**src/rtl/ppu_vram_arbiter.sv**
```systemverilog
//-----------------------------------------------------------------------------
// ppu_vram_arbiter
//
// Owns the PPU's single VRAM port and shares it between the scanline renderer
// and the CPU PPUDATA path. The renderer gets the port for a whole scanline.
// CPU reads wait until the port is free. CPU writes are either queued in a
// small FIFO or served directly, depending on the build.
//
// Build option:
//   PPU_ARB_WRITE_FIFO_EN  defined   -> CPU writes are queued in a FIFO of
//                                       FIFO_DEPTH entries and acked on push.
//                          undefined -> no FIFO. A write is served from IDLE
//                                       and acked in the cycle mem_we is high.
//                                       fifo_level is tied to 0.
//
// Parameters:
//   FIFO_DEPTH   CPU write-queue entries (power of two, 2..16)
//
// Ports:
//   clk           system clock, rising edge
//   reset         asynchronous, active-low reset
//   render_req    renderer wants the port (held for a whole scanline)
//   render_addr   renderer fetch address
//   render_grant  renderer owns the port
//   cpu_req       CPU access request, held until cpu_ack
//   cpu_we        1 = write, 0 = read
//   cpu_addr      CPU VRAM address
//   cpu_wdata     CPU write data
//   cpu_ack       one-cycle pulse: write accepted or read data valid
//   cpu_rdata     read data, valid with cpu_ack, held until the next read
//   mem_addr      VRAM address, bits [15:14] always 0
//   mem_wdata     VRAM write data
//   mem_we        VRAM write strobe
//   mem_rdata     VRAM read data, valid one cycle after mem_addr
//   fifo_level    number of queued CPU writes
//-----------------------------------------------------------------------------
`timescale 1ns/1ps

module ppu_vram_arbiter #(
  parameter int FIFO_DEPTH = 4
) (
  input  logic        clk,
  input  logic        reset,
  input  logic        render_req,
  input  logic [15:0] render_addr,
  output logic        render_grant,
  input  logic        cpu_req,
  input  logic        cpu_we,
  input  logic [15:0] cpu_addr,
  input  logic [7:0]  cpu_wdata,
  output logic        cpu_ack,
  output logic [7:0]  cpu_rdata,
  output logic [15:0] mem_addr,
  output logic [7:0]  mem_wdata,
  output logic        mem_we,
  input  logic [7:0]  mem_rdata,
  output logic [4:0]  fifo_level
);

  typedef enum logic [2:0] {
    S_IDLE,
    S_RENDER,
    S_CPU_WR,
    S_CPU_RD_ADDR,
    S_CPU_RD_DATA
  } state_t;

  localparam logic [4:0] DEPTH_L = FIFO_DEPTH[4:0];

  state_t      r_state;
  logic        r_render_grant;
  logic        r_cpu_ack;
  logic [7:0]  r_cpu_rdata;
  logic [15:0] r_mem_addr;
  logic [7:0]  r_mem_wdata;
  logic        r_mem_we;

  // A request still high during its own ack cycle is the one just served,
  // not a new one, so it is masked for that cycle.
  logic w_cpu_rd;
  logic w_cpu_wr;
  assign w_cpu_rd = cpu_req & ~cpu_we & ~r_cpu_ack;
  assign w_cpu_wr = cpu_req &  cpu_we & ~r_cpu_ack;

  logic        w_idle_free;   // IDLE and the renderer is not asking
  logic        w_wr_start;    // IDLE -> CPU_WR this cycle
  logic [13:0] w_wr_addr;
  logic [7:0]  w_wr_data;
  logic        w_wr_ack;      // write ack to register this cycle
  logic        w_rd_ok;       // a read may start (no older writes pending)
  logic        w_unused;

  assign w_idle_free = (r_state == S_IDLE) && !render_req;

`ifdef PPU_ARB_WRITE_FIFO_EN
  localparam int PTR_W = $clog2(FIFO_DEPTH);

  logic [13:0]      r_fifo_addr [FIFO_DEPTH];
  logic [7:0]       r_fifo_data [FIFO_DEPTH];
  logic [PTR_W-1:0] r_wr_ptr;
  logic [PTR_W-1:0] r_rd_ptr;
  logic [4:0]       r_level;
  logic             w_full;
  logic             w_empty;
  logic             w_push;

  assign w_full     = (r_level == DEPTH_L);
  assign w_empty    = (r_level == 5'd0);
  assign w_push     = w_cpu_wr & ~w_full;
  assign w_wr_start = w_idle_free & ~w_empty;
  assign w_wr_addr  = r_fifo_addr[r_rd_ptr];
  assign w_wr_data  = r_fifo_data[r_rd_ptr];
  assign w_wr_ack   = w_push;
  assign w_rd_ok    = w_empty;
  assign fifo_level = r_level;
  assign w_unused   = ^{render_addr[15:14], cpu_addr[15:14]};

  // NOTE: the FIFO storage has no reset; the pointers and level decide which
  // entries are valid, so clearing the data would only cost reset fan-out.
  always_ff @(posedge clk) begin
    if (w_push) begin
      r_fifo_addr[r_wr_ptr] <= cpu_addr[13:0];
      r_fifo_data[r_wr_ptr] <= cpu_wdata;
    end
  end

  // Pointers wrap naturally because the depth is a power of two.
  always_ff @(posedge clk or negedge reset) begin
    if (!reset) begin
      r_wr_ptr <= '0;
      r_rd_ptr <= '0;
      r_level  <= 5'd0;
    end else begin
      if (w_push)     r_wr_ptr <= r_wr_ptr + 1'b1;
      if (w_wr_start) r_rd_ptr <= r_rd_ptr + 1'b1;
      case ({w_push, w_wr_start})
        2'b10:   r_level <= r_level + 5'd1;
        2'b01:   r_level <= r_level - 5'd1;
        default: r_level <= r_level;
      endcase
    end
  end
`else
  assign w_wr_start = w_idle_free & w_cpu_wr;
  assign w_wr_addr  = cpu_addr[13:0];
  assign w_wr_data  = cpu_wdata;
  assign w_wr_ack   = w_wr_start;
  assign w_rd_ok    = 1'b1;
  assign fifo_level = 5'd0;
  assign w_unused   = ^{render_addr[15:14], cpu_addr[15:14], DEPTH_L};
`endif

  // NOTE: state and outputs use non-blocking assignments so every flop
  // samples the pre-edge values, independent of statement order.
  always_ff @(posedge clk or negedge reset) begin
    if (!reset) begin
      r_state        <= S_IDLE;
      r_render_grant <= 1'b0;
      r_cpu_ack      <= 1'b0;
      r_cpu_rdata    <= 8'h00;
      r_mem_addr     <= 16'h0000;
      r_mem_wdata    <= 8'h00;
      r_mem_we       <= 1'b0;
    end else begin
      r_mem_we  <= 1'b0;
      r_cpu_ack <= w_wr_ack;
      case (r_state)
        S_IDLE: begin
          if (render_req) begin
            r_state        <= S_RENDER;
            r_render_grant <= 1'b1;
          end else if (w_wr_start) begin
            r_state     <= S_CPU_WR;
            r_mem_addr  <= {2'b00, w_wr_addr};
            r_mem_wdata <= w_wr_data;
            r_mem_we    <= 1'b1;
          end else if (w_cpu_rd && w_rd_ok) begin
            r_state    <= S_CPU_RD_ADDR;
            r_mem_addr <= {2'b00, cpu_addr[13:0]};
          end
        end
        S_RENDER: begin
          if (!render_req) begin
            r_state        <= S_IDLE;
            r_render_grant <= 1'b0;
          end
        end
        S_CPU_WR:      r_state <= S_IDLE;
        S_CPU_RD_ADDR: r_state <= S_CPU_RD_DATA;
        S_CPU_RD_DATA: begin
          r_cpu_rdata <= mem_rdata;
          r_cpu_ack   <= 1'b1;
          r_state     <= S_IDLE;
        end
        default: r_state <= S_IDLE;
      endcase
    end
  end

  // While rendering, the renderer's address goes straight to memory so its
  // fetch sequencer sees no extra pipeline stage.
  assign render_grant = r_render_grant;
  assign mem_addr     = r_render_grant ? {2'b00, render_addr[13:0]} : r_mem_addr;
  assign mem_wdata    = r_mem_wdata;
  assign mem_we       = r_mem_we;
  assign cpu_ack      = r_cpu_ack;
  assign cpu_rdata    = r_cpu_rdata;

endmodule

```
**config.mk**
```make
export PLATFORM = ihp-sg13g2
export DESIGN_NAME = ppu_vram_arbiter
export DESIGN_NICKNAME = d
export VERILOG_FILES = /design/src/rtl/ppu_vram_arbiter.sv
export SDC_FILE = /design/constraint.sdc
export NUM_CORES = 1
export LEC_CHECK = 0
export CAP_MARGIN = 25
export CORE_MARGIN = 20
export CORE_UTILIZATION = 25
export DETAILED_ROUTE_END_ITERATION = 16
export DONT_BUFFER_PORTS = 1
export GPL_TIMING_DRIVEN = 0
export SKIP_CTS_REPAIR_TIMING = 1
export SKIP_LAST_GASP = 1
export SLEW_MARGIN = 20
export SYNTH_ARGS = -nofsm -noshare
export SYNTH_HDL_FRONTEND = slang
export SYNTH_SLANG_ARGS = --single-unit
```
**constraint.sdc**
```tcl
create_clock -name clk -period 1.25 [get_ports clk]
set_input_delay 0.0625 -clock clk [delete_from_list [all_inputs] [get_ports clk]]
set_output_delay 0.0625 -clock clk [all_outputs]
set_load 0.1 [all_outputs]
```
# Word-level counts from Yosys, hierarchy flattened
# Cells that the tools add are included.
# Widths: inputs -> output; s select.
dict set report word_totals {
  out_inout_bits 40
  wordCells 45
  inputBits 53
  regBits 38
}
dict set report classes {
  mux 15
  reduce_logical 9
  eq_ne 6
  bitwise_logic 8
}
# op n
set ops {}
lappend ops {{$mux 16} 3}
lappend ops {{$mux 3} 4}
lappend ops {{$pmux 3 s3} 1}
lappend ops {{$reduce_and 3->1} 3}
lappend ops {{$mux 1} 6}
lappend ops {{$and 1x1->1} 5}
lappend ops {{$ne 2x2->1 const B} 2}
lappend ops {{$ne 4x4->1 const B} 1}
lappend ops {{$reduce_bool 2->1} 2}
lappend ops {{$eq 3x1->1 const B} 1}
lappend ops {{$eq 3x2->1 const B} 1}
lappend ops {{$eq 3x3->1 const B} 1}
lappend ops {{$logic_not 3->1} 1}
lappend ops {{$not 1->1} 3}
lappend ops {{$pmux 1 s2} 1}
lappend ops {{$reduce_and 2->1} 1}
lappend ops {{$logic_and 1x1->1} 1}
lappend ops {{$logic_not 1->1} 1}

# Depth between registers and ports, before layout
# Gate-level depths: netlist of the first run.
dict set report depth {
  ltp_word 7
  depth_mapped 4
  ltp_nobuf 3
}

# Worst setup path after synthesis of the first run
# Ideal clock, no wire load.
dict set report synth_timing {
  kind {register to output}
  startpoint {register r_render_grant, in the netlist render_grant}
  endpoint {output port mem_addr[10]}
  stages_incl_launch_ff 4
  path_slack_ps -138
  n_path_buf 2
  t_required_ps 1188
  arrival_time_ps 1326
  path_cell_list {dfrbpq_1 > buf_1 > buf_1 > mux2_1}
}
dict set report synth_via {
  elab_chain_cells 1
}
# element line
set synth_rtl {}
lappend synth_rtl {{start, declared} 71} ;# logic r_render_grant;
lappend synth_rtl {{start signal, assigned} 158} ;# r_render_grant <= 1'b0;
lappend synth_rtl {{start signal, assigned} 171} ;# r_render_grant <= 1'b1;
lappend synth_rtl {{start signal, assigned} 185} ;# r_render_grant <= 1'b0;
lappend synth_rtl {{$mux 16} 203} ;# assign mem_addr = r_render_grant ? {2'b00, render_addr[13:0]} : r_mem_addr;
lappend synth_rtl {{end, declared} 53} ;# output logic [15:0] mem_addr,
# Every way passes these cells.

# Final worst setup path of the first run
dict set report layout_timing {
  startpoint {register r_render_grant, in the netlist render_grant}
  endpoint {output port mem_addr[7]}
}
# Same word-level chain as after synthesis.

==> results of run 1 <==
-- flip-flops by register name, summed over array words and instances, names as in the netlist --
signal	flops
r_mem_addr	14
cpu_rdata	8
mem_wdata	8
r_state	3
cpu_ack	1
mem_we	1
render_grant	1
-- area by class of cell --
| type | instances | area share (%) |
|---|---|---|
| Clock inverter | 4 | 0.5717 |
| Sequential cell | 36 | 46.40 |
| Tie cell | 7 | 1.334 |
| Timing Repair Buffer | 45 | 18.20 |
| Multi-Input combinational cell | 58 | 26.35 |
| Clock buffer | 9 | 3.430 |
| Buffer | 11 | 3.144 |
| Inverter | 4 | 0.5717 |
-- stage by stage --
| step | total power (W) | hold WS [ns] | setup WS [ns] | util [%] | instance area, sq um |
|---|---|---|---|---|---|
| 2_1_floorplan | 0.003720 | 0.1595 | 0.09925 | - | 2934 |
| 3_3_place_gp | 0.003839 | 0.1782 | -0.08267 | 26.98 | 2934 |
| 3_5_place_dp | 0.003851 | 0.1832 | -0.3530 | 27.24 | 2963 |
| 4_1_cts | 0.004416 | -0.06767 | -0.4014 | 28.65 | 3115 |
| 5_1_grt | 0.004674 | 0.02246 | -0.08249 | 35.02 | 3808 |
| 6_report | 0.004506 | 0.03101 | -0.01338 | 35.02 | 3808 |
-- final timing paths --
| path | end | startpoint | slack, ns | depth (start not counted) |
|---|---|---|---|---|
| max | mem_addr[7] | render_grant$_DFFE_PN0P_ | -0.01 | 4 |
| min | r_state[0]$_DFFE_PN0P_ | cpu_req | 0.03 | 3 |
| max reg2reg | r_mem_addr[9]$_DFFE_PN0P_ | cpu_ack$_DFF_PN0_ | 0.07 | 5 |
| min reg2reg | r_mem_addr[6]$_DFFE_PN0P_ | r_mem_addr[6]$_DFFE_PN0P_ | 0.32 | 1 |
| max in group asynchronous | mem_wdata[6]$_DFFE_PN0P_ | reset | 0.36 | 1 |
| min in group asynchronous | cpu_rdata[1]$_DFFE_PN0P_ | reset | 0.71 | 1 |
-- routing by layer --
layer | global-route usage [%] | share of wire (%) | up-vias
Metal5 | 0 | 0 | -
Metal1 | - | - | 532
Metal2 | 9.651 | 54 | 406
Metal3 | 6.940 | 46 | 2
Metal4 | 0 | 0.19 | 0
-- cell usage in the layout, fill, tap and decap left out, types with 2 or more instances in the layout --
master         instances
dlygate4sd3_1         34
mux2_2                19
buf_2                  2
tielo                  7
mux2_1                25
dfrbpq_2               2
o21ai_1                2
inv_1                  8
buf_4                 10
buf_1                 15
dfrbpq_1              34
buf_8                  3
-- kinds of logic (layout without fill, tap and decap cells) --
| group | count (synthesis) | count (layout) | synth area share, % |
|---|---|---|---|
| mux | 44 | 44 | 28.21 |
| flops | 36 | 36 | 61.48 |
| buf+inv | 15 | 73 | 4.111 |
| simple gates | 10 | 10 | 4.554 |
| compound gates | 4 | 4 | 1.392 |
| other cells | 1 | 7 | 0.2530 |
-- power by group --
part / switching, W / internal [W]
clock network: 0.000274 / 0.000273
registers: 0.000831 / 0.00202
logic: 0.000678 / 0.000431
total: 0.00178 / 0.00272
-- worst max-delay path, stage by stage (launching register included) --
cell and delay [ns]:
dfrbpq_2 0.34, buf_8 0.14, buf_4 0.10, buf_16 0.08, mux2_2 0.31
==> out/results.ini, run 1 <==
[global_routing]
grt_max_degree=37
grt_pass1_vias=1010
antenna_found_initial=0
gr-usage-all-layers_pct=4.071
grt_overflow=0
grt_first_pass_wirelength_um=8726

[final_layout]
syn_to_final_growth_pct=32.76
post_route_cells_drive_above_1_share_pct=23.56
nets=225
insertedDiodeCount=0
multi_input_area_sq_um=1003
regArea_sq_um=1767
fillCellCount=669
fin_cells=174

[placement]
dpl.cell_count=120
io_buffers=0
dp_hpwl_um=4805
gp_congestion=0.5322

[floorplan]
core_area_sq_um=10880
dieArea_sq_um=21640
die_w_um=147.1
io_pins=93
core.rowCount=27
nWellTaps=0
dieHeight_um=147.1
start_util_pct=26.38

[timing]
rsz0062_at_grt=yes
slew_headroom_pct=76.03
drv_fanout=2
maxSlewViolCount=0
post-route-period-util_pct=101.1
fin_setup_tns_ns=-0.09099
hold_viol_final=0
skew_ns=0.004815
fin_ws_ns=-0.01338
finalSetupViolCount=8
worst_pin_slew_ns=0.6009
fmax_mhz=791.5
fin_crit_ns=1.263

[job]
maxCapViolations=0

[routing]
wl_metal2_um=3447
detail_route.vias_per_cell=5.402
drt_first_iter_violations=28
route.final.wire_length_um=6369
vias=940
route.metal4.wl_um=12
wl_per_cell_um=36.60
antenna_left=0
drc_errors=0
drt_first_pass_iters=4
wl_metal3_um=2909

[synthesis]
synth_top_area_cell=dfrbpq_1
synth_cell_types=20
synth_cells=110
synth_top_cells_by_area=dfrbpq_1 61%, mux2_1 24%, mux2_2 4.2%, buf_1 2.5%, buf_8 0.82%
postSynthAreaPerCell_sq_um=26.08
yosys_warnings=1
synth_common_cells=38 x mux2_1, 36 x dfrbpq_1, 10 x buf_1
synthFlopType=dfrbpq_1
synth_top_area_share_pct=61.48
syn_area_sq_um=2869
synth_seq_cells=36
ys_seq_area_share_pct=61.48
yosysMostFrequentCell=mux2_1

[worst_hold_path]
hold_path.class=in -> reg

[clock_network]
clock_path_buffers=2
clkLatencyLatePin_ns=0.22
clockRootBuffer=buf_4
h-tree-depth=3
cts_buffers=9
clkSinkCount=36
cts_tree=done
clk_pin_slew_ns=0.04

[status]
status=finished, violations left
violations=fanout limit, setup timing

[setup_path]
worstPathRequired_ns=1.19
crit_fanout=8
worstSetupPathType=reg -> out
end_kind=output port
crit_path_start_kind=register
cp.arrival_ns=1.20

[power]
powerDensity_nw_per_um2=1183
ir_drop_mv=5.675
power_leakage_nw=473.1

Note: power is estimated with default switching activity, not from simulation.
==> run 2: changes to the inputs <==
- CORE_UTILIZATION: 25 -> 39
==> run 2 against run 1 <==
Compared with the run above:
- the run ends with fanout limit unresolved
- count of clock-buffer cells in the layout did not move
- worst setup slack improved by 0.040 ns
- clock power fell by 3%
- largest power group unchanged
==> out/results.ini, run 2 (synthesis results as in run 1) <==
[routing]
wl_per_cell_um=36.64  ; was 36.60 um
wl_metal2_um=3615  ; was 3447 um
vias=979  ; was 940
detail_route.vias_per_cell=5.793  ; was 5.402
route.final.wire_length_um=6192  ; was 6369 um
wl_metal3_um=2565  ; was 2909 um
route.metal4.wl_um=11  ; was 12 um
antenna_left=0  ; unchanged
drc_errors=0  ; unchanged
drt_first_iter_violations=30  ; was 28
drt_first_pass_iters=4  ; unchanged

[timing]
fmax_mhz=817.4  ; was 791.5 MHz
finalSetupViolCount=0  ; was 8
holdWs_ns=0.03742  ; was 0.03101 ns
drv_fanout=1  ; was 2
maxSlewViolCount=0  ; unchanged
skew_ns=0.003450  ; was 0.004815 ns
rsz0062_at_grt=yes  ; unchanged
fin_crit_ns=1.223  ; was 1.263 ns
hold_viol_final=0  ; unchanged
fin_ws_ns=0.02666  ; was -0.01338 ns
post-route-period-util_pct=97.87  ; was 101.1%
slew_headroom_pct=81.86  ; was 76.03%
worst_pin_slew_ns=0.4548  ; was 0.6009 ns

[global_routing]
grt_first_pass_wirelength_um=7927  ; was 8726 um
gr-usage-all-layers_pct=4.986  ; was 4.071%
grt_overflow=0  ; unchanged
grt_pass1_vias=969  ; was 1010
antenna_found_initial=0  ; unchanged
grt_max_degree=37  ; unchanged

[placement]
dpl_worst_slack_ns=-0.2710  ; was -0.3530 ns
dp_hpwl_um=4644  ; was 4805 um
gp_congestion=0.5733  ; was 0.5322
io_buffers=0  ; unchanged

[setup_path]
crit_fanout=8  ; unchanged
slowest_delay_ns=0.34  ; about the same
crit_path_start_kind=register  ; unchanged
worstPathRequired_ns=1.19  ; about the same
cp.arrival_ns=1.16  ; was 1.20 ns
worstSetupPathType=reg -> out  ; unchanged
end_kind=output port  ; unchanged
cp_slowest_cell=dfrbpq_2  ; unchanged
path_cells=buf_8 -> buf_16 -> buf_16 -> mux2_2  ; was buf_8 -> buf_4 -> buf_16 -> mux2_2
crit_top_cell=buf_16

[clock_network]
h-tree-depth=3  ; unchanged
clkLatencyLatePin_ns=0.22  ; about the same
cts_tree=done  ; unchanged
cts_buffers=9  ; unchanged
clock_path_buffers=2  ; unchanged
clkSinkCount=36  ; unchanged
clockRootBuffer=buf_4  ; unchanged
clk_pin_slew_ns=0.04  ; about the same

[floorplan]
dieHeight_um=125.8  ; was 147.1 um
start_util_pct=42.30  ; was 26.38%
dieArea_sq_um=15820  ; was 21640 sq um
core_area_sq_um=6782  ; was 10880 sq um
nWellTaps=0  ; unchanged
io_pins=93  ; unchanged
core.rowCount=21  ; was 27
die_w_um=125.8  ; was 147.1 um

[final_layout]
syn_to_final_growth_pct=32.76  ; unchanged
layout_commonest_cell=dfrbpq_1
mostFrequentLayoutCells=34 x dfrbpq_1, 32 x dlygate4sd3_1, 24 x mux2_1  ; was 34 x dfrbpq_1, 34 x dlygate4sd3_1, 25 x mux2_1
insertedDiodeCount=0  ; unchanged
largest_register_ffs=14  ; unchanged
fillCellCount=334  ; was 669
nets=220  ; was 225
regMostFlops=r_mem_addr  ; unchanged
final_util_pct=56.15  ; was 35.02%
post_route_cells_drive_above_1_share_pct=24.85  ; was 23.56%

[worst_hold_path]
hold_path.class=in -> reg  ; unchanged

[status]
violations=fanout limit  ; was fanout limit, setup timing
status=finished, violations left  ; unchanged

[power]
finalPower_w=0.004528  ; was 0.004506 W
ir_drop_mv=5.389  ; was 5.675 mV
clkPwrFrac_pct=11.7  ; was 12.1%
p_int_w=0.002743  ; was 0.002722 W
power_leakage_nw=221.7  ; was 473.1 nW
seqPwrFrac_pct=63.1  ; was 63.2%
powerDensity_nw_per_um2=1189  ; was 1183 nW/um^2
switching_share_pct=39.41  ; was 39.58%
p_comb_share_pct=25.2  ; was 24.6%
power_switching_w=0.001785  ; was 0.001783 W

[job]
maxCapViolations=0  ; unchanged

[run 2: changes by cell type in the layout (fill, tap and decap cells not counted)]
cell / change
mux2_1: -1
buf_8: -1
buf_16: +2
buf_4: -1
mux2_2: +1
dlygate4sd3_1: -2
buf_1: -3
[run 2: per-stage QoR]
stage,cell area [sq um],TNS [ns],cells
after floorplan,2934,0,116
after global placement,2934,-0.02617,116
after detailed placement,2963,-2.725,120
after CTS,3115,-5.036,133
after global routing,3808,-0.1457,169
final,3808,0,169
[run 2: worst max-delay path, delay by kind of cell, from the launching register on]
family | cells | cell delay, ns
flops | 1 | 0.34
buf+inv | 3 | 0.28
mux | 1 | 0.31
[run 2: area by class of cell]
type,count,area (sq um),area share [%]
clock buffers,9,130.6,3.430
clock inverters,4,21.77,0.5717
tie cells,7,50.80,1.334
inverters,4,21.77,0.5717
plain buffers,11,150.6,3.954
repair buffers,40,660.4,17.34
multi-input cells,58,1005,26.39
flip-flops and latches,36,1767,46.40
[run 2: power by group through the flow]
| stage | registers, W | clock network [W] | logic [W] |
|---|---|---|---|
| after global placement | 0.00287 | 0 | 0.000962 |
| after global routing | 0.00289 | 0.000587 | 0.00118 |
| after CTS | 0.00287 | 0.000547 | 0.000976 |
| final | 0.00286 | 0.000531 | 0.00114 |
| after floorplan | 0.00281 | 0 | 0.000911 |
| after detailed placement | 0.00288 | 0 | 0.000973 |
[run 2: worst paths after layout]
check                                      startpoint  slack, ns                          to  cells past startpoint
max reg2reg                         cpu_ack$_DFF_PN0_       0.10    mem_wdata[1]$_DFFE_PN0P_                      4
min reg2reg                r_mem_addr[11]$_DFFE_PN0P_       0.32  r_mem_addr[11]$_DFFE_PN0P_                      1
max in group asynchronous                       reset       1.17    cpu_rdata[4]$_DFFE_PN0P_                      1
min                                           cpu_req       0.04      r_state[1]$_DFFE_PN0P_                      3
min in group asynchronous                       reset       0.05    mem_wdata[0]$_DFFE_PN0P_                      1
max                          render_grant$_DFFE_PN0P_       0.03                 mem_addr[7]                      4
[run 2: routing by layer]
metal	global-route usage [%]	share of wire, %
Metal5	0	0
Metal4	0	0.18
Metal3	7.904	41
Metal2	12.63	58
==> run 3: changes to the inputs <==
- CORE_ASPECT_RATIO: default -> 0.7
==> run 3 against run 2 <==
Compared with the run above:
- the flow still finishes with violations (fanout limit)
- clock skew rose by 0.00062 ns
- fmax fell by 0.80%
- combinational power barely moved
- die area rose by 0.69%
- largest cell class unchanged
==> out/results.ini, run 3 (synthesis results as in run 1) <==
[timing]
drv_fanout=1  ; unchanged
fin_crit_ns=1.233  ; was 1.223 ns
worst_pin_slew_ns=0.4528  ; was 0.4548 ns
finalSetupViolCount=0  ; unchanged
rsz0062_at_grt=yes  ; unchanged
maxSlewViolCount=0  ; unchanged
fmax_mhz=810.9  ; was 817.4 MHz
skew_ns=0.004073  ; was 0.003450 ns
slew_headroom_pct=81.94  ; was 81.86%
hold_viol_final=0  ; unchanged
fin_ws_ns=0.01678  ; was 0.02666 ns
post-route-period-util_pct=98.66  ; was 97.87%
fin_setup_tns_ns=0  ; unchanged

[placement]
io_buffers=0  ; unchanged
dpl_worst_slack_ns=-0.2600  ; was -0.2710 ns
dpl.cell_count=120  ; unchanged
placed_area_sq_um=2963  ; unchanged
gp_congestion=0.5588  ; was 0.5733
dp_hpwl_um=4658  ; was 4644 um

[final_layout]
fin_cells=168  ; was 169
largest_register_ffs=14  ; unchanged
layout_commonest_cell=dfrbpq_1  ; unchanged
syn_to_final_growth_pct=32.57  ; was 32.76%
mostFrequentLayoutCells=34 x dfrbpq_1, 32 x dlygate4sd3_1, 24 x mux2_1  ; unchanged
regMostFlops=r_mem_addr  ; unchanged
fin_area_sq_um=3803  ; was 3808 sq um
nets=219  ; was 220
final_util_pct=54.67  ; was 56.15%
fillCellCount=348  ; was 334
post_route_cells_drive_above_1_share_pct=25.60  ; was 24.85%
insertedDiodeCount=0  ; unchanged

[floorplan]
dieHeight_um=111.8  ; was 125.8 um
io_pins=93  ; unchanged
dieArea_sq_um=15930  ; was 15820 sq um
start_util_pct=41.24  ; was 42.30%
nWellTaps=0  ; unchanged
core_area_sq_um=6956  ; was 6782 sq um
die_w_um=142.5  ; was 125.8 um
core.rowCount=18  ; was 21

[clock_network]
clk_pin_slew_ns=0.04  ; about the same
cts_buffers=9  ; unchanged
h-tree-depth=3  ; unchanged
clkSinkCount=36  ; unchanged
clockRootBuffer=buf_4  ; unchanged
cts_tree=done  ; unchanged
clock_path_buffers=2  ; unchanged
clkLatencyLatePin_ns=0.23  ; was 0.22 ns

[setup_path]
critical_path_buf_inv_count=3  ; unchanged
crit_top_cell=buf_16  ; unchanged
path_cells=buf_8 -> buf_16 -> buf_16 -> mux2_2  ; unchanged
crit_fanout=8  ; unchanged
cp_top_family=flip-flops  ; unchanged
end_kind=output port  ; unchanged
worstSetupPathType=reg -> out  ; unchanged
cp_slowest_cell=dfrbpq_2  ; unchanged
slowest_delay_ns=0.34  ; about the same
r2r_slack_ns=0.12  ; was 0.10 ns
cp.arrival_ns=1.17  ; was 1.16 ns
crit_path_start_kind=register  ; unchanged
worstPathRequired_ns=1.19  ; about the same

[routing]
detail_route.vias_per_cell=6.030  ; was 5.793
drt_first_iter_violations=35  ; was 30
drt_first_pass_iters=4  ; unchanged
wl_metal2_um=3575  ; was 3615 um
antenna_left=0  ; unchanged
route.final.wire_length_um=6410  ; was 6192 um
wl_metal3_um=2816  ; was 2565 um
route.metal4.wl_um=18  ; was 11 um
vias=1013  ; was 979
wl_per_cell_um=38.15  ; was 36.64 um
drc_errors=0  ; unchanged

[global_routing]
antenna_found_initial=0  ; unchanged
grt_first_pass_wirelength_um=8128  ; was 7927 um
grt_overflow=0  ; unchanged
grt_pass1_vias=968  ; was 969
grt_max_degree=37  ; unchanged
gr-usage-all-layers_pct=5.233  ; was 4.986%

[power]
ir_drop_mv=6.087  ; was 5.389 mV
clkPwrFrac_pct=11.9  ; was 11.7%
seqPwrFrac_pct=62.9  ; was 63.1%
power_switching_w=0.001793  ; was 0.001785 W
p_comb_share_pct=25.2  ; about the same
power_leakage_nw=232.7  ; was 221.7 nW
powerDensity_nw_per_um2=1192  ; was 1189 nW/um^2
p_int_w=0.002742  ; was 0.002743 W
switching_share_pct=39.54  ; was 39.41%

[status]
violations=fanout limit  ; unchanged
status=finished, violations left  ; unchanged

[worst_hold_path]
hold_path.class=in -> reg  ; unchanged

[job]
maxCapViolations=0  ; unchanged

-- run 3: tightest hold or removal path, stage by stage --
cell and delay, ns:
nand2b_2 0.03, or3_1 0.08, a21oi_1 0.05
-- run 3: worst paths after layout --
path / end / from / depth (start not counted)
hold / removal: r_state[0]$_DFFE_PN0P_ / cpu_req / 3
max in group asynchronous: mem_wdata[5]$_DFFE_PN0P_ / reset / 1
min in group asynchronous: cpu_ack$_DFF_PN0_ / reset / 1
hold reg to reg: r_mem_addr[7]$_DFFE_PN0P_ / r_mem_addr[7]$_DFFE_PN0P_ / 1
setup reg to reg: r_mem_addr[13]$_DFFE_PN0P_ / cpu_ack$_DFF_PN0_ / 3
setup / recovery: mem_addr[11] / render_grant$_DFFE_PN0P_ / 4
-- run 3: layer usage --
metal / vias up / share of wire (%) / global-route usage (%)
Metal1: 516 / - / -
Metal2: 493 / 56 / 12.71
Metal3: 4 / 44 / 8.680
Metal4: 0 / 0.28 / 0
Metal5: - / 0 / 0
-- run 3: final cells by class --
class | instances | area, sq um | share of cell area, %
sequential | 36 | 1767 | 46.47
clock inverter | 4 | 21.77 | 0.5725
buffer | 11 | 150.6 | 3.960
clock buffer | 9 | 130.6 | 3.435
inverter | 4 | 21.77 | 0.5725
multi-input combinational | 58 | 1005 | 26.43
tie | 7 | 50.80 | 1.336
timing repair buffer | 39 | 655.0 | 17.22
-- run 3: stage by stage --
step,hold slack (ns),total power [W]
2_1_floorplan,0.1595,0.003720
3_3_place_gp,0.1761,0.003827
3_5_place_dp,0.1781,0.003855
4_1_cts,-0.06357,0.004398
5_1_grt,0.01415,0.004677
6_report,0.03344,0.004535
-- run 3: power by group through the flow --
stage | Clock, W | Combinational [W] | Sequential [W]
6_report | 0.000538 | 0.00114 | 0.00285
5_1_grt | 0.000595 | 0.00119 | 0.00289
4_1_cts | 0.000554 | 0.000981 | 0.00286
3_5_place_dp | 0 | 0.000983 | 0.00287
3_3_place_gp | 0 | 0.000961 | 0.00287
2_1_floorplan | 0 | 0.000911 | 0.00281
